--- src/rtl/fetch_pkg.sv ---
// Shared fetch front-end definitions: default widths, reset PC, queue entry layout.
package fetch_pkg;

  localparam int unsigned XLEN_DEF     = 32;
  localparam int unsigned ILEN_DEF     = 32;
  localparam logic [31:0] RESET_PC_DEF = 32'h0000_0000;
  // addi x0,x0,0: the bubble decode inserts when no instruction is available
  localparam logic [31:0] NOP_INST     = 32'h0000_0013;

  typedef struct packed {
    logic [XLEN_DEF-1:0] pc;
    logic [ILEN_DEF-1:0] inst;
  } fetch_entry_t;

endpackage

--- src/rtl/fetch_fifo.sv ---
// Synchronous FIFO with flush; head is read straight from the entry registers.
module fetch_fifo #(
  parameter int unsigned WIDTH = 64,
  parameter int unsigned DEPTH = 4,
  localparam int unsigned AW   = $clog2(DEPTH),
  localparam int unsigned CW   = AW + 1
) (
  input  logic             clk_i,
  input  logic             rst_ni,
  input  logic             push_i,
  input  logic [WIDTH-1:0] data_i,
  input  logic             pop_i,
  input  logic             flush_i,
  output logic [WIDTH-1:0] head_o,
  output logic [CW-1:0]    count_o,
  output logic             empty_o,
  output logic             full_o
);

  logic [WIDTH-1:0] mem_q [DEPTH];
  logic [AW-1:0]    wr_ptr_q, rd_ptr_q;
  logic [CW-1:0]    count_q;
  logic             do_push, do_pop;

  assign empty_o = (count_q == '0);
  assign full_o  = (count_q == CW'(DEPTH));
  assign do_push = push_i & ~full_o;
  assign do_pop  = pop_i & ~empty_o;
  assign head_o  = mem_q[rd_ptr_q];
  assign count_o = count_q;

  always_ff @(posedge clk_i or negedge rst_ni) begin
    if (!rst_ni) begin
      for (int unsigned i = 0; i < DEPTH; i++) mem_q[i] <= '0;
      wr_ptr_q <= '0;
      rd_ptr_q <= '0;
      count_q  <= '0;
    end else if (flush_i) begin
      wr_ptr_q <= '0;
      rd_ptr_q <= '0;
      count_q  <= '0;
    end else begin
      if (do_push) begin
        mem_q[wr_ptr_q] <= data_i;
        wr_ptr_q        <= wr_ptr_q + AW'(1);
      end
      if (do_pop) rd_ptr_q <= rd_ptr_q + AW'(1);
      count_q <= count_q + CW'(do_push) - CW'(do_pop);
    end
  end

endmodule

--- src/rtl/fetch_queue_unit.sv ---
// Instruction-fetch front end: sequential PC generation, credit-limited requests,
// in-order response queue to decode, and redirect flush with stale-response dropping.
module fetch_queue_unit
  import fetch_pkg::*;
#(
  parameter int unsigned     XLEN     = XLEN_DEF,
  parameter int unsigned     ILEN     = ILEN_DEF,
  parameter int unsigned     DEPTH    = 4,
  parameter logic [XLEN-1:0] RESET_PC = XLEN'(RESET_PC_DEF)
) (
  input  logic            clk_i,
  input  logic            rst_ni,
  output logic            imem_req_valid_o,
  output logic [XLEN-1:0] imem_req_addr_o,
  input  logic            imem_req_ready_i,
  input  logic            imem_rsp_valid_i,
  input  logic [ILEN-1:0] imem_rsp_data_i,
  input  logic            redirect_i,
  input  logic [XLEN-1:0] redirect_pc_i,
  output logic            inst_valid_o,
  output logic [ILEN-1:0] inst_o,
  output logic [XLEN-1:0] inst_pc_o,
  input  logic            inst_ready_i
);

  localparam int unsigned CW = $clog2(DEPTH) + 1;

  typedef struct packed {
    logic [XLEN-1:0] pc;
    logic [ILEN-1:0] inst;
  } entry_t;

  logic            run_q;
  logic [XLEN-1:0] fetch_pc_q, fetch_pc_d;
  logic [XLEN-1:0] rsp_pc_q, rsp_pc_d;
  logic [CW-1:0]   outstanding_q, outstanding_d;
  logic [CW-1:0]   drop_q, drop_d;
  logic [CW-1:0]   count;
  logic            fifo_empty, fifo_full;
  entry_t          push_entry, head;
  logic            credit_ok, req_fire, rsp_ok, push, pop;

  // Queued plus in-flight entries never exceed DEPTH, so a push always has room.
  assign credit_ok        = ({1'b0, count} + {1'b0, outstanding_q}) < (CW+1)'(DEPTH);
  assign imem_req_valid_o = run_q & ~redirect_i & credit_ok;
  assign imem_req_addr_o  = fetch_pc_q;
  assign req_fire         = imem_req_valid_o & imem_req_ready_i;

  assign rsp_ok = imem_rsp_valid_i & (outstanding_q != '0);
  assign push   = rsp_ok & (drop_q == '0) & ~redirect_i;

  assign inst_valid_o = ~fifo_empty & ~redirect_i;
  assign pop          = inst_valid_o & inst_ready_i;
  assign inst_o       = head.inst;
  assign inst_pc_o    = head.pc;
  assign push_entry   = '{pc: rsp_pc_q, inst: imem_rsp_data_i};

  fetch_fifo #(
    .WIDTH ($bits(entry_t)),
    .DEPTH (DEPTH)
  ) u_fifo (
    .clk_i   (clk_i),
    .rst_ni  (rst_ni),
    .push_i  (push),
    .data_i  (push_entry),
    .pop_i   (pop),
    .flush_i (redirect_i),
    .head_o  (head),
    .count_o (count),
    .empty_o (fifo_empty),
    .full_o  (fifo_full)
  );

  always_comb begin
    fetch_pc_d    = fetch_pc_q;
    rsp_pc_d      = rsp_pc_q;
    outstanding_d = outstanding_q;
    drop_d        = drop_q;
    if (redirect_i) begin
      // Every request still in flight becomes stale; one arriving now is discarded here.
      fetch_pc_d    = redirect_pc_i;
      rsp_pc_d      = redirect_pc_i;
      outstanding_d = outstanding_q - CW'(rsp_ok);
      drop_d        = outstanding_q - CW'(rsp_ok);
    end else begin
      if (req_fire) fetch_pc_d = fetch_pc_q + XLEN'(4);
      if (push)     rsp_pc_d   = rsp_pc_q + XLEN'(4);
      outstanding_d = outstanding_q + CW'(req_fire) - CW'(rsp_ok);
      if (rsp_ok && drop_q != '0) drop_d = drop_q - CW'(1);
    end
  end

  always_ff @(posedge clk_i or negedge rst_ni) begin
    if (!rst_ni) begin
      run_q         <= 1'b0;
      fetch_pc_q    <= RESET_PC;
      rsp_pc_q      <= RESET_PC;
      outstanding_q <= '0;
      drop_q        <= '0;
    end else begin
      run_q         <= 1'b1;
      fetch_pc_q    <= fetch_pc_d;
      rsp_pc_q      <= rsp_pc_d;
      outstanding_q <= outstanding_d;
      drop_q        <= drop_d;
    end
  end

  rsp_has_credit_a: assert property (@(posedge clk_i) disable iff (!rst_ni)
    imem_rsp_valid_i |-> (outstanding_q != '0));

  no_push_when_full_a: assert property (@(posedge clk_i) disable iff (!rst_ni)
    push |-> !fifo_full);

endmodule

--- config.mk ---
export PLATFORM = asap7
export DESIGN_NAME = fetch_queue_unit
export DESIGN_NICKNAME = d
export VERILOG_FILES = /design/src/rtl/fetch_pkg.sv /design/src/rtl/fetch_fifo.sv /design/src/rtl/fetch_queue_unit.sv
export SDC_FILE = /design/constraint.sdc
export NUM_CORES = 1
export LEC_CHECK = 0
export ABC_AREA = 1
export BUFFER_PORTS_ARGS = -buffer_cell BUFx2_ASAP7_75t_R
export CAP_MARGIN = 20
export CORE_UTILIZATION = 35
export CORNER = BC
export DETAILED_ROUTE_END_ITERATION = 8
export RECOVER_POWER = 50
export SLEW_MARGIN = 20
export SYNTH_ARGS = -nofsm -noshare
export SYNTH_HDL_FRONTEND = slang
export SYNTH_HIERARCHICAL = 1
export SYNTH_MINIMUM_KEEP_SIZE = 0
export SYNTH_SLANG_ARGS = --single-unit
export TNS_END_PERCENT = 100
--- constraint.sdc ---
# times in ps, capacitances in fF
create_clock -name clk_i -period 320 [get_ports clk_i]
set_clock_uncertainty 10 [all_clocks]
set_input_delay 0 -clock clk_i [delete_from_list [all_inputs] [get_ports clk_i]]
set_output_delay 0 -clock clk_i [all_outputs]
set_load 0.5 [all_outputs]
--- asap7_excerpts/config.mk ---
# Excerpt of asap7/config.mk
# The design's config.mk overrides what is set with ?=.
export DONT_USE_CELLS          = *x1p*_ASAP7* *xp*_ASAP7*
export DONT_USE_CELLS          += SDF* ICG*
export PLACE_DENSITY ?= 0.60
export MIN_ROUTING_LAYER       ?= M2
export MIN_CLK_ROUTING_LAYER   ?= M4
export MAX_ROUTING_LAYER       ?= M7
--- asap7_excerpts/tech.lef ---
# Excerpt of asap7/lef/asap7_tech_1x_201209.lef
LAYER M1
  TYPE ROUTING ;
  DIRECTION VERTICAL ;
  PITCH 0.036 ;
  WIDTH 0.018 ;
END M1
LAYER M2
  TYPE ROUTING ;
  DIRECTION HORIZONTAL ;
  WIDTH 0.018 ;
  PITCH 0.045 0.036 ;
END M2
LAYER M3
  TYPE ROUTING ;
  DIRECTION VERTICAL ;
  PITCH 0.036 ;
  WIDTH 0.018 ;
END M3
LAYER M4
  TYPE ROUTING ;
  DIRECTION HORIZONTAL ;
  PITCH 0.048 ;
  WIDTH 0.024 ;
END M4
LAYER M5
  TYPE ROUTING ;
  DIRECTION VERTICAL ;
  PITCH 0.048 ;
  WIDTH 0.024 ;
END M5
LAYER M6
  TYPE ROUTING ;
  DIRECTION HORIZONTAL ;
  PITCH 0.064 ;
  WIDTH 0.032 ;
END M6
LAYER M7
  TYPE ROUTING ;
  DIRECTION VERTICAL ;
  PITCH 0.064 ;
  WIDTH 0.032 ;
  TYPE ROUTING ;
  DIRECTION VERTICAL ;
END M7
# Excerpt of asap7/lef/asap7sc7p5t_28_R_1x_220121a.lef
SITE asap7sc7p5t
  CLASS CORE ;
  SIZE 0.054 BY 0.270 ;
END asap7sc7p5t
--- asap7_excerpts/setRC.tcl ---
# Excerpt of asap7/setRC.tcl
# kohm/um and fF/um, for estimates until the routed wires are extracted.
set_layer_rc -layer M2 -resistance 4.62311E-02 -capacitance 1.84542E-01
set_layer_rc -layer M3 -resistance 3.63251E-02 -capacitance 1.53955E-01
set_layer_rc -layer M4 -resistance 2.03083E-02 -capacitance 1.89434E-01
set_layer_rc -layer M5 -resistance 1.93005E-02 -capacitance 1.71593E-01
set_layer_rc -layer M6 -resistance 1.18619E-02 -capacitance 1.76146E-01
set_layer_rc -layer M7 -resistance 1.25311E-02 -capacitance 1.47030E-01
set_wire_rc -signal -resistance 3.23151E-02 -capacitance 1.73323E-01
set_wire_rc -clock -resistance 5.13971E-02 -capacitance 1.44549E-01
--- asap7_excerpts/cells.lib ---
/* Excerpt of the cell library that the flow read, with its values unchanged. Cells: for some kinds
   of gate, the type with the most total area after synthesis (run 1). Some cells of the worst setup
   path after synthesis (run 1) are included. Delay tables are given for some arcs of that path, cut
   to the rows and columns near its slews and loads. Of an arc's conditions, only those that set its
   delay on the path are kept. The other tables are samples, cut to their first index points. Units
   and nominal conditions, the same in each file, are given once. Everything else is left out. */
/* asap7/lib/NLDM/asap7sc7p5t_AO_RVT_FF_nldm_211120.lib.gz */
library (asap7sc7p5t_AO_RVT_FF_nldm_211120) {
  delay_model : table_lookup;
  capacitive_load_unit (1,ff);
  leakage_power_unit : "1pW";
  time_unit : "1ps";
  voltage_unit : "1V";
  input_threshold_pct_fall : 50;
  input_threshold_pct_rise : 50;
  nom_temperature : 0;
  nom_voltage : 0.77;
  output_threshold_pct_fall : 50;
  output_threshold_pct_rise : 50;
  slew_lower_threshold_pct_fall : 10;
  slew_lower_threshold_pct_rise : 10;
  slew_upper_threshold_pct_fall : 90;
  slew_upper_threshold_pct_rise : 90;
  operating_conditions (PVT_0P77V_0C) {
    process : 1;
    temperature : 0;
    voltage : 0.77;
  }
  cell (AO21x1_ASAP7_75t_R) {
    area : 0.08748;
    leakage_power () {
      value : 82.0151;
    }
    pin (Y) {
      direction : output;
      function : "(A1 * A2) + (B)";
      max_capacitance : 46.08;
    }
    pin (A1) {
      direction : input;
      capacitance : 0.620008;
    }
    pin (A2) {
      direction : input;
      capacitance : 0.634173;
    }
    pin (B) {
      direction : input;
      capacitance : 0.634463;
    }
  }
}
/* asap7/lib/NLDM/asap7sc7p5t_INVBUF_RVT_FF_nldm_220122.lib.gz */
library (asap7sc7p5t_INVBUF_RVT_FF_nldm_211120) {
  lu_table_template (delay_template_7x7_x1) {
    variable_1 : input_net_transition;
    variable_2 : total_output_net_capacitance;
  }
  cell (BUFx2_ASAP7_75t_R) {
    area : 0.0729;
    pin (Y) {
      direction : output;
      function : "A";
      max_capacitance : 92.16;
      timing () {
        related_pin : "A";
        timing_sense : positive_unate;
        timing_type : combinational;
        cell_fall (delay_template_7x7_x1) {
          index_1 ("5, 10, 20");
          index_2 ("5.76, 11.52");
          values ( \
            "19.421, 26.363", \
            "21.0313, 27.9712", \
            "24.1683, 31.066" \
          );
        }
      }
    }
    pin (A) {
      direction : input;
      capacitance : 0.577042;
    }
  }
  cell (INVx1_ASAP7_75t_R) {
    area : 0.04374;
    leakage_power () {
      value : 32.6162;
    }
    pin (Y) {
      direction : output;
      function : "!A";
      max_capacitance : 46.08;
    }
    pin (A) {
      direction : input;
      capacitance : 0.683716;
    }
  }
}
/* asap7/lib/NLDM/asap7sc7p5t_OA_RVT_FF_nldm_211120.lib.gz */
library (asap7sc7p5t_OA_RVT_FF_nldm_211120) {
  lu_table_template (delay_template_7x7_x1) {
    variable_1 : input_net_transition;
    variable_2 : total_output_net_capacitance;
  }
  cell (OAI21x1_ASAP7_75t_R) {
    area : 0.11664;
    leakage_power () {
      value : 91.5746;
    }
    pin (Y) {
      direction : output;
      function : "(!A1 * !A2) + (!B)";
      max_capacitance : 46.08;
      timing () {
        related_pin : "B";
        timing_sense : negative_unate;
        timing_type : combinational;
        when : "(!A1 * A2)";
        cell_rise (delay_template_7x7_x1) {
          index_1 ("20, 40");
          index_2 ("5.76, 11.52");
          values ( \
            "16.6274, 24.3531", \
            "22.1334, 31.2917" \
          );
        }
      }
    }
    pin (A1) {
      direction : input;
      capacitance : 1.23921;
    }
    pin (A2) {
      direction : input;
      capacitance : 1.07892;
    }
    pin (B) {
      direction : input;
      capacitance : 1.37889;
    }
  }
}
/* asap7/lib/NLDM/asap7sc7p5t_SIMPLE_RVT_FF_nldm_211120.lib.gz */
library (asap7sc7p5t_SIMPLE_RVT_FF_nldm_250407) {
  lu_table_template (delay_template_7x7) {
    variable_1 : input_net_transition;
    variable_2 : total_output_net_capacitance;
  }
  cell (AND2x2_ASAP7_75t_R) {
    area : 0.08748;
    pin (Y) {
      direction : output;
      function : "(A * B)";
      max_capacitance : 92.16;
      timing () {
        related_pin : "A";
        timing_sense : positive_unate;
        timing_type : combinational;
        cell_fall (delay_template_7x7) {
          index_1 ("5, 10, 20, 40, 80");
          index_2 ("1.44, 2.88, 5.76");
          values ( \
            "14.7889, 17.0451, 20.8803", \
            "16.4898, 18.7461, 22.5859", \
            "19.8157, 22.0731, 25.917", \
            "25.0816, 27.4386, 31.3662", \
            "32.54, 35.0937, 39.1746" \
          );
        }
      }
    }
    pin (A) {
      direction : input;
      capacitance : 0.565527;
    }
    pin (B) {
      direction : input;
      capacitance : 0.577011;
    }
  }
  cell (NAND3x1_ASAP7_75t_R) {
    area : 0.16038;
    cell_leakage_power : 109.163;
    leakage_power () {
      value : 109.163;
    }
    pin (Y) {
      direction : output;
      function : "(!A) + (!B) + (!C)";
      max_capacitance : 46.08;
    }
    pin (A) {
      direction : input;
      capacitance : 1.42068;
    }
    pin (B) {
      direction : input;
      capacitance : 1.38196;
    }
    pin (C) {
      direction : input;
      capacitance : 1.33341;
    }
  }
  cell (NOR2x1_ASAP7_75t_R) {
    area : 0.08748;
    pin (Y) {
      direction : output;
      function : "(!A * !B)";
      max_capacitance : 46.08;
      timing () {
        related_pin : "A";
        timing_sense : negative_unate;
        timing_type : combinational;
        cell_fall (delay_template_7x7) {
          index_1 ("10, 20, 40, 80");
          index_2 ("2.88, 5.76, 11.52");
          values ( \
            "13.7406, 20.5226, 33.9263", \
            "16.8839, 23.7075, 37.1277", \
            "21.8466, 29.9675, 43.6113", \
            "28.4973, 39.1519, 55.9191" \
          );
        }
      }
    }
    pin (A) {
      direction : input;
      capacitance : 1.08944;
    }
    pin (B) {
      direction : input;
      capacitance : 1.10419;
    }
  }
}
/* asap7/lib/NLDM/asap7sc7p5t_SEQ_RVT_FF_nldm_220123.lib */
library (asap7sc7p5t_SEQ_RVT_FF_nldm_220123) {
  power_lut_template (passive_power_template_7x1) {
    variable_1 : input_transition_time;
  }
  cell (DFFASRHQNx1_ASAP7_75t_R) {
    area : 0.37908;
    leakage_power () {
      value : 190.671;
    }
    pin (QN) {
      direction : output;
      function : "IQN";
      max_capacitance : 46.08;
    }
    pin (CLK) {
      direction : input;
      capacitance : 0.503152;
      internal_power () {
        when : "(!D * !RESETN * !SETN * !QN)";
        rise_power (passive_power_template_7x1) {
          index_1 ("5, 10");
          values ( \
            "0.3345, 0.32966" \
          );
        }
      }
    }
    pin (D) {
      direction : input;
      capacitance : 0.623429;
    }
    pin (RESETN) {
      direction : input;
      capacitance : 0.802909;
    }
    pin (SETN) {
      direction : input;
      capacitance : 1.16446;
    }
    ff (IQN,IQNN) {
      clear : "!SETN";
      clocked_on : "CLK";
      next_state : "!D";
      preset : "!RESETN";
    }
  }
}
# Word-level counts from Yosys, hierarchy flattened

Cells that the tools add are included.

$add $sub $neg: 11
$lt $le $gt $ge: 4
Eq/ne operators: 1
Mux-type cells: 18
Bitwise operators: 15
Reductions and logical operators: 12

Operator list:

| cell                  | number |
|---|---|
| $bwmux 256            | 1 |
| $mux 64               | 3 |
| $bmux 64 s2           | 1 |
| $demux 64 s2          | 1 |
| $mux 32               | 4 |
| $add 32x3->32 const B | 2 |
| $mux 3                | 4 |
| $and 1x1->1           | 10 |
| $reduce_bool 2->1     | 5 |
| $sub 3x1->3           | 3 |
| $mux 2                | 4 |
| $add 3x1->3           | 2 |
| $ge 3x3->1 const B    | 2 |
| $logic_not 3->1       | 2 |
| $not 2->3             | 2 |
| $reduce_bool 3->1     | 2 |
| $add 2x1->2 const B   | 2 |
| $add 3x3->4           | 1 |
| $lt 4x3->1 const B    | 1 |
| $eq 3x3->1 const B    | 1 |
| $lt 3x1->1 const B    | 1 |
| $not 1->1             | 3 |
| $sub 3x1->3 const B   | 1 |
| $logic_and 1x1->1     | 2 |
| $reduce_and 2->1      | 1 |

Register bits after elaboration: 334
Bits of input ports: 70
Output and inout port bits: 98
Logic and storage cells: 73

# Depth between registers and ports, before layout

Gate-level depths: netlist (run 1).

Depth in word-level cells: 8
Gate-level depth with buffers: 12

# Hierarchy

The synthesis (run 1) kept the hierarchy.

By module, submodules not included:

| module           | instances | cells each | area an instance (sq um) | sequential area each (sq um) |
|---|---|---|---|---|
| fetch_fifo       | 1         | 1598       | 231.924                  | 99.698 |
| fetch_queue_unit | 1         | 593        | 75.306                   | 26.157 |

# Least setup slack after synthesis (run 1)

No wires, ideal clock.

Kind: flip-flop to flip-flop
Start: reg outstanding_q[0]
End: reg u_fifo.count_q[1] (netlist: u_fifo/count_o[1])
Arrival: 281.1 ps
Data required time: 295.3 ps
Path slack: 14.2 ps
Cell stages (with the launch flop): 12
Buffers on the path: 1
Cells stage by stage: DFFASRHQNx1 INVx2 OAI21x1 NOR2x1 AND2x2 BUFx2 OAI21x1 XOR2x2 AND2x2 INVx1 FAx1 AND2x2

Word-level cells in the longest chain between the ends: 8

Ends and longest elaborated chain:

| element                  | line                    | source |
|---|---|---|
| start, declared          | fetch_queue_unit.sv:36  | `logic [CW-1:0] outstanding_q, outstanding_d;` |
| start signal, assigned   | fetch_queue_unit.sv:104 | `outstanding_q <= outstanding_d;` |
| $reduce_bool 3->1        | fetch_queue_unit.sv:49  | `assign rsp_ok = imem_rsp_valid_i & (outstanding_q != '0);` |
| $and 1x1->1              | fetch_queue_unit.sv:49  |  |
| $and 1x1->1 (2 in a row) | fetch_queue_unit.sv:50  | `assign push = rsp_ok & (drop_q == '0) & ~redirect_i;` |
| net push                 | fetch_queue_unit.sv:41  | `logic credit_ok, req_fire, rsp_ok, push, pop;` |
| $and 1x1->1              | fetch_fifo.sv:27        | `assign do_push = push_i & ~full_o;` |
| $add 3x1->3              | fetch_fifo.sv:48        | `count_q <= count_q + CW'(do_push) - CW'(do_pop);` |
| $sub 3x1->3              | fetch_fifo.sv:48        |  |
| $mux 3                   | fetch_fifo.sv:38        | `end else if (flush_i) begin` |
| end signal, assigned     | fetch_fifo.sv:48        |  |
| end, declared            | fetch_fifo.sv:22        | `logic [CW-1:0] count_q;` |

The timed path passes the listed nets, and every way through them passes these cells.
A chain may end at the register's enable or synchronous reset.

# Final worst setup path (run 1)

Start: reg u_fifo.rd_ptr_q[0]
End: out inst_o[21]

Word-level cells in the longest chain between the ends: 4

Ends and longest elaborated chain:

| element                                    | line                   | source |
|---|---|---|
| start, declared                            | fetch_fifo.sv:21       | `logic [AW-1:0] wr_ptr_q, rd_ptr_q;` |
| start signal, assigned                     | fetch_fifo.sv:47       | `if (do_pop) rd_ptr_q <= rd_ptr_q + AW'(1);` |
| $not 2->3 (not written as such)            | fetch_fifo.sv:29       | `assign head_o = mem_q[rd_ptr_q];` |
| $bmux 64 s2                                | fetch_fifo.sv:29       |  |
| $mux 64 (not written as such) (2 in a row) | fetch_fifo.sv:29       |  |
| end, declared                              | fetch_queue_unit.sv:21 | `output logic [ILEN-1:0] inst_o,` |

Every way passes these cells. The select of a mux whose other input is x is not followed.

# Use of the excerpt's cells after synthesis (run 1)

Instances and area:

| cell             | number | total area (sq um) |
|---|---|---|
| DFFASRHQNx1      | 332    | 125.855 |
| AO21x1           | 428    | 37.441 |
| OAI21x1          | 317    | 36.975 |
| NAND3x1          | 134    | 21.491 |
| INVx1            | 292    | 12.772 |
| NOR2x1           | 80     | 6.998 |
| BUFx2            | 92     | 6.707 |
| AND2x2           | 47     | 4.112 |
| other types (33) | 469    | 54.879 |
| all cells        | 2191   | 307.230 |

# Worst setup path after synthesis (run 1), arc by arc

No wires, ideal clock.

Kind: flip-flop to flip-flop
Clock arrival at the launching flip-flop: 0.0 ps

Arc by arc:

| cell        | timing arc | transitions  | input transition (ps) | output load (fF) | cell delay (ps) | arrival at the output (ps) |
|---|---|---|---|---|---|---|
| DFFASRHQNx1 | CLK -> QN  | rise -> rise | 0.0                   | 4.26             | 49.4            | 49.4 |
| INVx2       | A -> Y     | rise -> fall | 35.3                  | 3.49             | 13.1            | 62.5 |
| OAI21x1     | A1 -> Y    | fall -> rise | 16.2                  | 4.54             | 21.0            | 83.5 |
| NOR2x1      | A -> Y     | rise -> fall | 32.7                  | 3.97             | 22.9            | 106.4 |
| AND2x2      | A -> Y     | fall -> fall | 28.5                  | 2.92             | 24.4            | 130.8 |
| BUFx2       | A -> Y     | fall -> fall | 11.3                  | 9.04             | 25.4            | 156.2 |
| OAI21x1     | B -> Y     | fall -> rise | 25.2                  | 7.62             | 20.7            | 176.9 |
| XOR2x2      | B -> Y     | rise -> fall | 52.2                  | 1.63             | 28.4            | 205.2 |
| AND2x2      | A -> Y     | fall -> fall | 9.9                   | 1.77             | 17.0            | 222.2 |
| INVx1       | A -> Y     | fall -> rise | 8.1                   | 1.65             | 8.7             | 230.9 |
| FAx1        | CI -> CON  | rise -> fall | 12.1                  | 1.86             | 17.9            | 248.8 |
| FAx1        | CON -> SN  | fall -> rise | 30.2                  | 0.58             | 14.0            | 262.8 |
| AND2x2      | B -> Y     | rise -> rise | 26.0                  | 0.62             | 18.3            | 281.1 |

Arrival: 281.1 ps
Data required time: 295.3 ps
Path slack: 14.2 ps

==> flow_summary_export.csv, run 1 <==
group,metric,value,unit
finish,multi_input_area,150.9,sq um
worst_setup_path,r2r-start,"outstanding_q[2]",
global_route,grt_overflow_total,0,
die,ios,168,
worst_setup_path,crit_type,"reg2out",
die,core-area,870.9,sq um
worst_setup_path,cpMaxStageDelayCell,"DFFASRHQNx1",
synthesis,ys.warnings.count,33,
cts,clock-sinks,332,
global_route,grt_pass1_wl,11700,um
timing,rsz0062_at_grt,"false",
finish,fill_cells,4237,
finish,layout-drive-gt1-share,30.22,%
power,power,4.845,mW
min_path,holdCritPathClass,"in2reg",
min_path,hp-start,"redirect_i",
cts,cts_max_path_buffers,3,
synthesis,syn_area,307.1,sq um
timing,min_period,312.8,ps
place,port_buffers,167,
finish,regArea,125.9,sq um
die,fp.dieH,31.62,um
job,maxCapViolCount,0,
global_route,grt_max_degree,119,
cts,htreeDepth,1,
worst_setup_path,max_stage_delay,54,ps
cts,cts.clk_slew.worst_paths,16,ps
timing,clock.fmax,3197,MHz
cts,clk_latency,71,ps
timing,finalCritPeriodShare,97.74,%
worst_setup_path,cp-start-kind,"flip-flop",
global_route,grt_pass1_vias,22202,
place,place.gp.congestion,0.5399,
timing,fin_tns_setup,0,ps
timing,drv_slew,0,
detailed_routing,drc,0,
power,powerDensity,12810,nW/um^2
finish,n_antenna_cell,0,
timing,hold_viol,0,
die,die_x,31.62,um
worst_setup_path,crit_start,"u_fifo/rd_ptr_q[0]",
detailed_routing,wl_m4,673,um
worst_setup_path,crit_path_cell_trace,"BUFx6f -> AO21x1 -> AO21x1 -> NAND2x1 -> BUFx2",
timing,worst_pin_slew,270.4,ps
outcome,status,"finished, final reports clean",
detailed_routing,wl_per_cell,2.178,um
finish,nets,3197,
synthesis,avgSynthCellArea,0.1402,sq um
die,rows,109,
detailed_routing,first_pass_iters,4,
global_route,grt_usage,8.884,%
power,leakage,196.8,nW
place,hpwl,4699,um
worst_setup_path,cp_max_fo,118,
cts,root_buffer,"BUFx8",
power,vdd_drop_max,4794,uV
cts,tritoncts,"built",
detailed_routing,vias,23356,
detailed_routing,drt_iter0_drc,396,
detailed_routing,ant_nets,0,
timing,maxSlewHeadroom,15.51,%
die,start_util,35.27,%
worst_setup_path,critPathCaptureType,"output pin",
die,die-area,1000,sq um
worst_setup_path,critPathTopFamily,"compound AO/OA/AOI/OAI gates",
detailed_routing,totalWireLength,7428,um
worst_setup_path,cp.buffers_inverters,2,
cts,cts_buffers,19,
worst_setup_path,cpMostUsedCell,"AO21x1",
timing,setup_viol,0,
finish,area_delta_synth_final,23.17,%
detailed_routing,routed_via_density,6.849,
detailed_routing,wl_m2,2898,um
detailed_routing,m3_wirelength,3744,um
worst_setup_path,critPathArrivalTime,303,ps
worst_setup_path,critPathRequiredTime,310,ps
synthesis,syn_inst,2190,
report_power, final:
| group | internal [mW] | switching, mW |
|---|---|---|
| registers | 1.57 | 0.179 |
| logic | 0.953 | 0.890 |
| clock network | 0.677 | 0.580 |
| total | 3.20 | 1.65 |
path summary, 6_finish.rpt:
kind / endpoint / slack (ps) / depth (start not counted)
max: inst_o[21] / 7 / 5
min: u_fifo/wr_ptr_q[0] / 4 / 7
max reg2reg: u_fifo/mem_q[4] / 12 / 13
min reg2reg: drop_q[1] / 32 / 1
max in group asynchronous: u_fifo/mem_q[160] / 86 / 7
min in group asynchronous: u_fifo/mem_q[10] / 13 / 6
registers in the layout, indices dropped and copies added (netlist names):
name,flops
u_fifo/count_o,3
run_q,1
u_fifo/mem_q,256
outstanding_q,3
u_fifo/rd_ptr_q,2
imem_req_addr_o,30
drop_q,3
u_fifo/wr_ptr_q,2
rsp_pc_q,32
through the flow:
stage / hold slack (ps) / worst slack [ps] / instances / utilization, % / instance area (sq um)
6_report: 3.940 / 7.245 / 3410 / 43.44 / 378.3
2_1_floorplan: -26.90 / 14.40 / 2521 / - / 321.6
3_5_place_dp: -4.325 / 30.44 / 2862 / 38.23 / 332.9
3_3_place_gp: -3.745 / 34.85 / 2862 / 38.23 / 332.9
5_1_grt: 1.438 / 2.134 / 3410 / 43.44 / 378.3
4_1_cts: 0.01526 / 8.457 / 3402 / 43.39 / 377.9
placed cells by master (no fill, tap or decap), types with 9 or more instances in the layout:
master,instances
TIEHIx1,333
AO21x1,428
BUFx2,682
XOR2x2,23
AND3x1,15
BUFx16f,16
OAI21x1,317
INVx1,291
AND2x2,47
OR4x1,9
NAND2x2,66
BUFx3,30
NAND2x1,193
NAND3x1,134
AOI21x1,42
DFFASRHQNx1,332
BUFx6f,27
NOR2x1,79
OA21x2,10
per-layer routing:
| metal | vias up | track usage [%] | share of wire (%) |
|---|---|---|---|
| M1 | 8656 | - | - |
| M2 | 13281 | 21.39 | 39 |
| M3 | 1333 | 19.10 | 50 |
| M4 | 86 | 1.671 | 9.1 |
| M5 | 0 | 0.8186 | 1.5 |
| M6 | 0 | 0 | 0 |
| M7 | - | 0 | 0 |
layout make-up:
type	instances	share of cell area, %
clock buffer	30	2.027
timing repair buffer	744	15.32
inverter	297	3.465
clock inverter	3	0.09249
multi-input combinational	1398	39.88
sequential	332	33.27
tap	273	2.104
tie	333	3.850
timing repair:
action	in CTS	in global routing
gates resized for setup	0	3
endpoints found under the hold margin	563	0
setup buffers	0	8
hold buffers	507	0
setup endpoints to repair	0	21
tightest hold or removal path, stage by stage:
cell	delay [ps]
BUFx2	10
BUFx2	11
BUFx2	11
BUFx2	15
BUFx2	24
AO21x1	17
AOI21x1	7
(Power assumes the default switching activity.)
==> run 2, diff against run 1 <==
--- a/config.mk
+++ b/config.mk
@@ -8,7 +8,7 @@
 export ABC_AREA = 1
 export BUFFER_PORTS_ARGS = -buffer_cell BUFx2_ASAP7_75t_R
 export CAP_MARGIN = 20
-export CORE_UTILIZATION = 35
+export CORE_UTILIZATION = 40
 export CORNER = BC
 export DETAILED_ROUTE_END_ITERATION = 8
 export RECOVER_POWER = 50
==> flow_summary_export.csv, run 2 (synthesis results as in run 1) <==
group,metric,value,unit
outcome,status,"finished, final reports clean",
worst_setup_path,critPathCaptureType,"flip-flop",
timing,hold-worst-slack,3.876,ps
global_route,grt_max_degree,153,
timing,rsz0062_at_grt,"false",
detailed_routing,m3_wirelength,3797,um
detailed_routing,wl_m4,644,um
worst_setup_path,cp-start-kind,"flip-flop",
detailed_routing,totalWireLength,7321,um
worst_setup_path,critPathRequiredTime,363,ps
cts,cts_setup_buffers,0,
power,power,4.822,mW
power,leakage,192.5,nW
worst_setup_path,critPathTopFamily,"simple AND/OR/NAND/NOR gates",
worst_setup_path,cp_max_fo,40,
timing,worst_pin_slew,270.0,ps
timing,hold_viol,0,
timing,fin_ws,12.01,ps
worst_setup_path,crit_path_cell_trace,"INVx2 -> OAI21x1 -> NOR2x1 -> AND2x2 -> OAI21x1 -> NOR2x1 -> NAND2x2 -> BUFx6f -> OAI21x1 -> NAND2x2 -> BUFx2",
worst_setup_path,cpMaxStageDelayCell,"DFFASRHQNx1",
cts,cts_resized,0,
worst_setup_path,cp.buffers_inverters,3,
timing,min_period,308.0,ps
cts,root_buffer,"BUFx8",
finish,final_cell_mix,"BUFx2, AO21x1, TIEHIx1",
detailed_routing,drc,0,
detailed_routing,wl_per_cell,2.162,um
global_route,grt_usage,9.861,%
detailed_routing,drt_iter0_drc,352,
finish,largest_register_ffs,256,
finish,layout_commonest_cell,"BUFx2",
cts,tritoncts,"built",
finish,final_cells,3386,
cts,cts.clk_slew.worst_paths,13,ps
global_route,grt_pass1_vias,21983,
die,die-area,882.7,sq um
job,maxCapViolCount,0,
timing,clock.fmax,3247,MHz
timing,fin_tns_setup,0,ps
global_route,grt_pass1_wl,11530,um
worst_setup_path,crit_type,"reg2reg",
die,fp.dieH,29.71,um
die,core-area,761.4,sq um
place,pre_cts_slack,23.30,ps
finish,fin_util,49.43,%
place,hpwl,4544,um
detailed_routing,vias,23225,
power,vdd_drop_max,5556,uV
power,powerDensity,12810,nW/um^2
timing,setup_viol,0,
detailed_routing,first_pass_iters,4,
finish,nets,3191,
worst_setup_path,critPathArrivalTime,351,ps
global_route,grt_overflow_total,0,
min_path,holdCritPathClass,"in2reg",
detailed_routing,routed_via_density,6.859,
finish,fin_area,376.4,sq um
finish,layout-drive-gt1-share,30.06,%
worst_setup_path,max_stage_delay,55,ps
cts,cts_buffers,20,
cts,cts_max_path_buffers,3,
timing,drv_slew,0,
die,rows,102,
detailed_routing,ant_nets,0,
detailed_routing,wl_m2,2780,um
die,die_x,29.71,um
worst_setup_path,r2r_slack,12,ps
die,ios,168,
cts,clk_latency,71,ps
cts,htreeDepth,1,
timing,maxSlewHeadroom,15.61,%
place,port_buffers,167,
finish,top_register,"u_fifo/mem_q",
worst_setup_path,cpMostUsedCell,"OAI21x1",
timing,finalCritPeriodShare,96.25,%
die,start_util,40.34,%
place,numPlacedInstances,2838,
finish,area_delta_synth_final,22.54,%
cts,clock-sinks,332,
place,place.gp.congestion,0.5482,
finish,n_antenna_cell,0,
place,dpl_cell_area,331.2,sq um
## run 2: cell types whose count changed in the layout (fill, tap and decap cells not counted), moves of 3 or more
cell,change
BUFx6f,-6
BUFx2,+9
INVx3,+3
BUFx8,-3
BUFx3,-6
## run 2: area by class of cell
type / count / area, sq um
clock buffers: 28 / 7.494
clock inverters: 5 / 0.6561
fillers: 3958 / 385.1
inverters: 297 / 13.11
multi-input cells: 1398 / 150.9
flip-flops and latches: 332 / 125.9
well taps: 256 / 7.465
tie cells: 333 / 14.57
repair buffers: 737 / 56.37
## run 2: where the power goes
group / internal, mW / switching [mW]
logic: 0.943 / 0.882
clock network: 0.665 / 0.582
registers: 1.57 / 0.182
total: 3.18 / 1.65
## run 2: layer usage
| metal | vias to the layer above | track usage (%) | share of wire (%) |
|---|---|---|---|
| M7 | - | 0 | 0 |
| M5 | 0 | 1.116 | 1.3 |
| M6 | 0 | 0 | 0 |
| M2 | 13206 | 23.27 | 38 |
| M4 | 104 | 1.717 | 8.8 |
| M1 | 8643 | - | - |
| M3 | 1272 | 21.61 | 52 |
## run 2: timing repair
item	4_1_cts	5_1_grt
setup endpoints to repair	0	0
hold endpoints to repair	547	31
hold buffers	509	4
## run 2: worst paths after layout
kind                       depth (start not counted)                   to                 from
max                                               11     u_fifo/mem_q[28]     outstanding_q[0]
min                                                8     u_fifo/mem_q[92]  imem_rsp_data_i[28]
max reg2reg                                       11     u_fifo/mem_q[28]     outstanding_q[0]
min reg2reg                                        1            drop_q[1]            drop_q[1]
max in group asynchronous                         12  imem_req_addr_o[28]               rst_ni
min in group asynchronous                          9      u_fifo/mem_q[8]               rst_ni
## run 2: worst min-delay path, cell delays in order
cell	delay, ps
BUFx2	11
BUFx2	12
BUFx2	13
BUFx2	12
BUFx2	12
BUFx2	16
INVx1	12
OAI21x1	7
==> run 3, diff against run 2 <==
--- a/config.mk
+++ b/config.mk
@@ -5,7 +5,6 @@
 export SDC_FILE = /design/constraint.sdc
 export NUM_CORES = 1
 export LEC_CHECK = 0
-export ABC_AREA = 1
 export BUFFER_PORTS_ARGS = -buffer_cell BUFx2_ASAP7_75t_R
 export CAP_MARGIN = 20
 export CORE_UTILIZATION = 40
==> flow_summary_export.csv, run 3 <==
group,metric,value,unit
outcome,status,"finished, final reports clean",
finish,regArea,125.9,sq um
die,ios,168,
finish,top_register,"u_fifo/mem_q",
timing,min_period,314.3,ps
timing,setup_viol,0,
detailed_routing,routed_via_density,6.935,
place,pre_cts_slack,30.02,ps
finish,layout_commonest_cell,"BUFx2",
cts,cts_buffers,19,
min_path,holdCritPathClass,"in2reg",
place,port_buffers,167,
place,hpwl,3893,um
worst_setup_path,critPathRequiredTime,310,ps
timing,rsz0062_at_grt,"false",
cts,htreeDepth,1,
cts,clk_latency,70,ps
die,die-area,767.1,sq um
detailed_routing,drc,0,
power,leakage,174.4,nW
timing,drv_slew,0,
power,powerDensity,13310,nW/um^2
worst_setup_path,critPathArrivalTime,304,ps
power,pwr-share-seq,40.7,%
worst_setup_path,cpMaxStageDelayCell,"DFFASRHQNx1",
detailed_routing,totalWireLength,6612,um
die,start_util,40.58,%
finish,fill_cells,3471,
detailed_routing,first_pass_iters,4,
worst_setup_path,max_stage_delay,58,ps
cts,tritoncts,"built",
power,switchingPower,1.354,mW
detailed_routing,vias,20901,
cts,root_buffer,"BUFx8",
power,comb_power_share,32.2,%
worst_setup_path,cp_max_fo,71,
global_route,grt_overflow_total,0,
synthesis,ys.warnings.count,33,
cts,clock-sinks,332,
place,place.gp.congestion,0.5590,
cts,cts.hold.buffers_added,434,
timing,worst_pin_slew,309.8,ps
finish,nets,2838,
die,rows,94,
cts,cts_setup_buffers,0,
detailed_routing,drt_iter0_drc,493,
timing,maxSlewHeadroom,3.197,%
power,switching_share,30.84,%
power,power_frac_clock,27.0,%
finish,n_antenna_cell,0,
timing,finalCritPeriodShare,98.22,%
global_route,grt_pass1_wl,10280,um
global_route,grt_pass1_vias,19365,
timing,clock.fmax,3182,MHz
finish,layout-drive-gt1-share,36.47,%
power,p_int,3.036,mW
synthesis,avgSynthCellArea,0.1382,sq um
power,vdd_drop_max,4917,uV
timing,fin_tns_setup,0,ps
worst_setup_path,critPathTopFamily,"flip-flops",
timing,fin_ws,5.707,ps
worst_setup_path,cp.buffers_inverters,2,
finish,area_delta_synth_final,24.89,%
worst_setup_path,critPathCaptureType,"output pin",
die,core-area,651.0,sq um
finish,final_cells,3014,
global_route,grt_usage,10.21,%
global_route,grt_max_degree,101,
power,power,4.390,mW
place,numPlacedInstances,2547,
finish,largest_register_ffs,256,
finish,final_cell_mix,"BUFx2, TIEHIx1, DFFASRHQNx1",
job,maxCapViolCount,0,
worst_setup_path,crit_path_cell_trace,"BUFx6f -> NAND2x1 -> OA211x2 -> AO21x1 -> BUFx2",
cts,cts.clk_slew.worst_paths,16,ps
worst_setup_path,crit_type,"reg2out",
detailed_routing,wl_per_cell,2.194,um
die,fp.dieH,27.70,um
synthesis,syn_area,264.1,sq um
timing,hold_viol,0,
finish,multi_input_area,113.9,sq um
cts,cts_max_path_buffers,3,
worst_setup_path,cp-start-kind,"flip-flop",
timing,hold-worst-slack,3.444,ps
synthesis,syn_inst,1912,
detailed_routing,ant_nets,0,
die,die_x,27.70,um
==> run 3: cell types whose count changed in the layout (fill, tap and decap cells not counted), sizes merged, moves of 58 or more <==
| cell | before | now |
|---|---|---|
| OAI21 | 317 | 24 |
| NAND2 | 259 | 80 |
| NAND3 | 136 | 1 |
| BUF | 765 | 671 |
| OR3 | 1 | 93 |
| OA211 | 3 | 72 |
| OA21 | 10 | 74 |
| AND3 | 16 | 74 |
==> run 3: area by class of cell <==
cell class                      instances  area share (%)
Clock buffer                           28           2.152
Clock inverter                          5          0.1945
Inverter                              280           3.721
Multi-Input combinational cell       1157           34.52
Sequential cell                       332           38.15
Tap cell                              236           2.086
Tie cell                              333           4.415
Timing Repair Buffer                  643           14.77
==> run 3: worst min-delay path, stage by stage <==
cell    delay (ps)
BUFx2           10
BUFx2           12
BUFx2           12
BUFx2           12
BUFx2           12
BUFx2           13
AO32x1          13
AO21x1          12
==> run 3: final timing paths <==
check	slack (ps)	depth (start not counted)	end	startpoint
max in group asynchronous	140	7	u_fifo/mem_q[151]	rst_ni
max reg2reg	6	8	u_fifo/mem_q[159]	drop_q[0]
min reg2reg	38	2	u_fifo/mem_q[223]	u_fifo/mem_q[223]
min in group asynchronous	9	6	u_fifo/mem_q[127]	rst_ni
min	3	8	imem_req_addr_o[4]	redirect_pc_i[4]
max	6	5	inst_pc_o[13]	u_fifo/rd_ptr_q[0]
==> run 3: layer usage <==
metal	global-route usage, %	wire length [um]	vias up
M4	1.915	612	129
M7	0	0	-
M1	-	-	7713
M3	21.78	3305	1218
M2	24.54	2552	11837
M5	1.476	137	4
M6	0	4	0
==> run 3: power groups by stage <==
stage	clock network [mW]	registers [mW]	logic, mW
global route	1.24	1.80	1.49
finish	1.19	1.79	1.42
detailed placement	0	1.82	1.29
CTS	1.20	1.79	1.42
global placement	0	1.81	1.27
floorplan	0	1.80	0.929
==> run 3: stage by stage <==
step	util, %	cell area [sq um]
2_1_floorplan	-	278.6
3_3_place_gp	44.70	291.0
3_5_place_dp	44.70	291.0
4_1_cts	50.77	330.5
5_1_grt	50.68	329.9
6_report	50.68	329.9
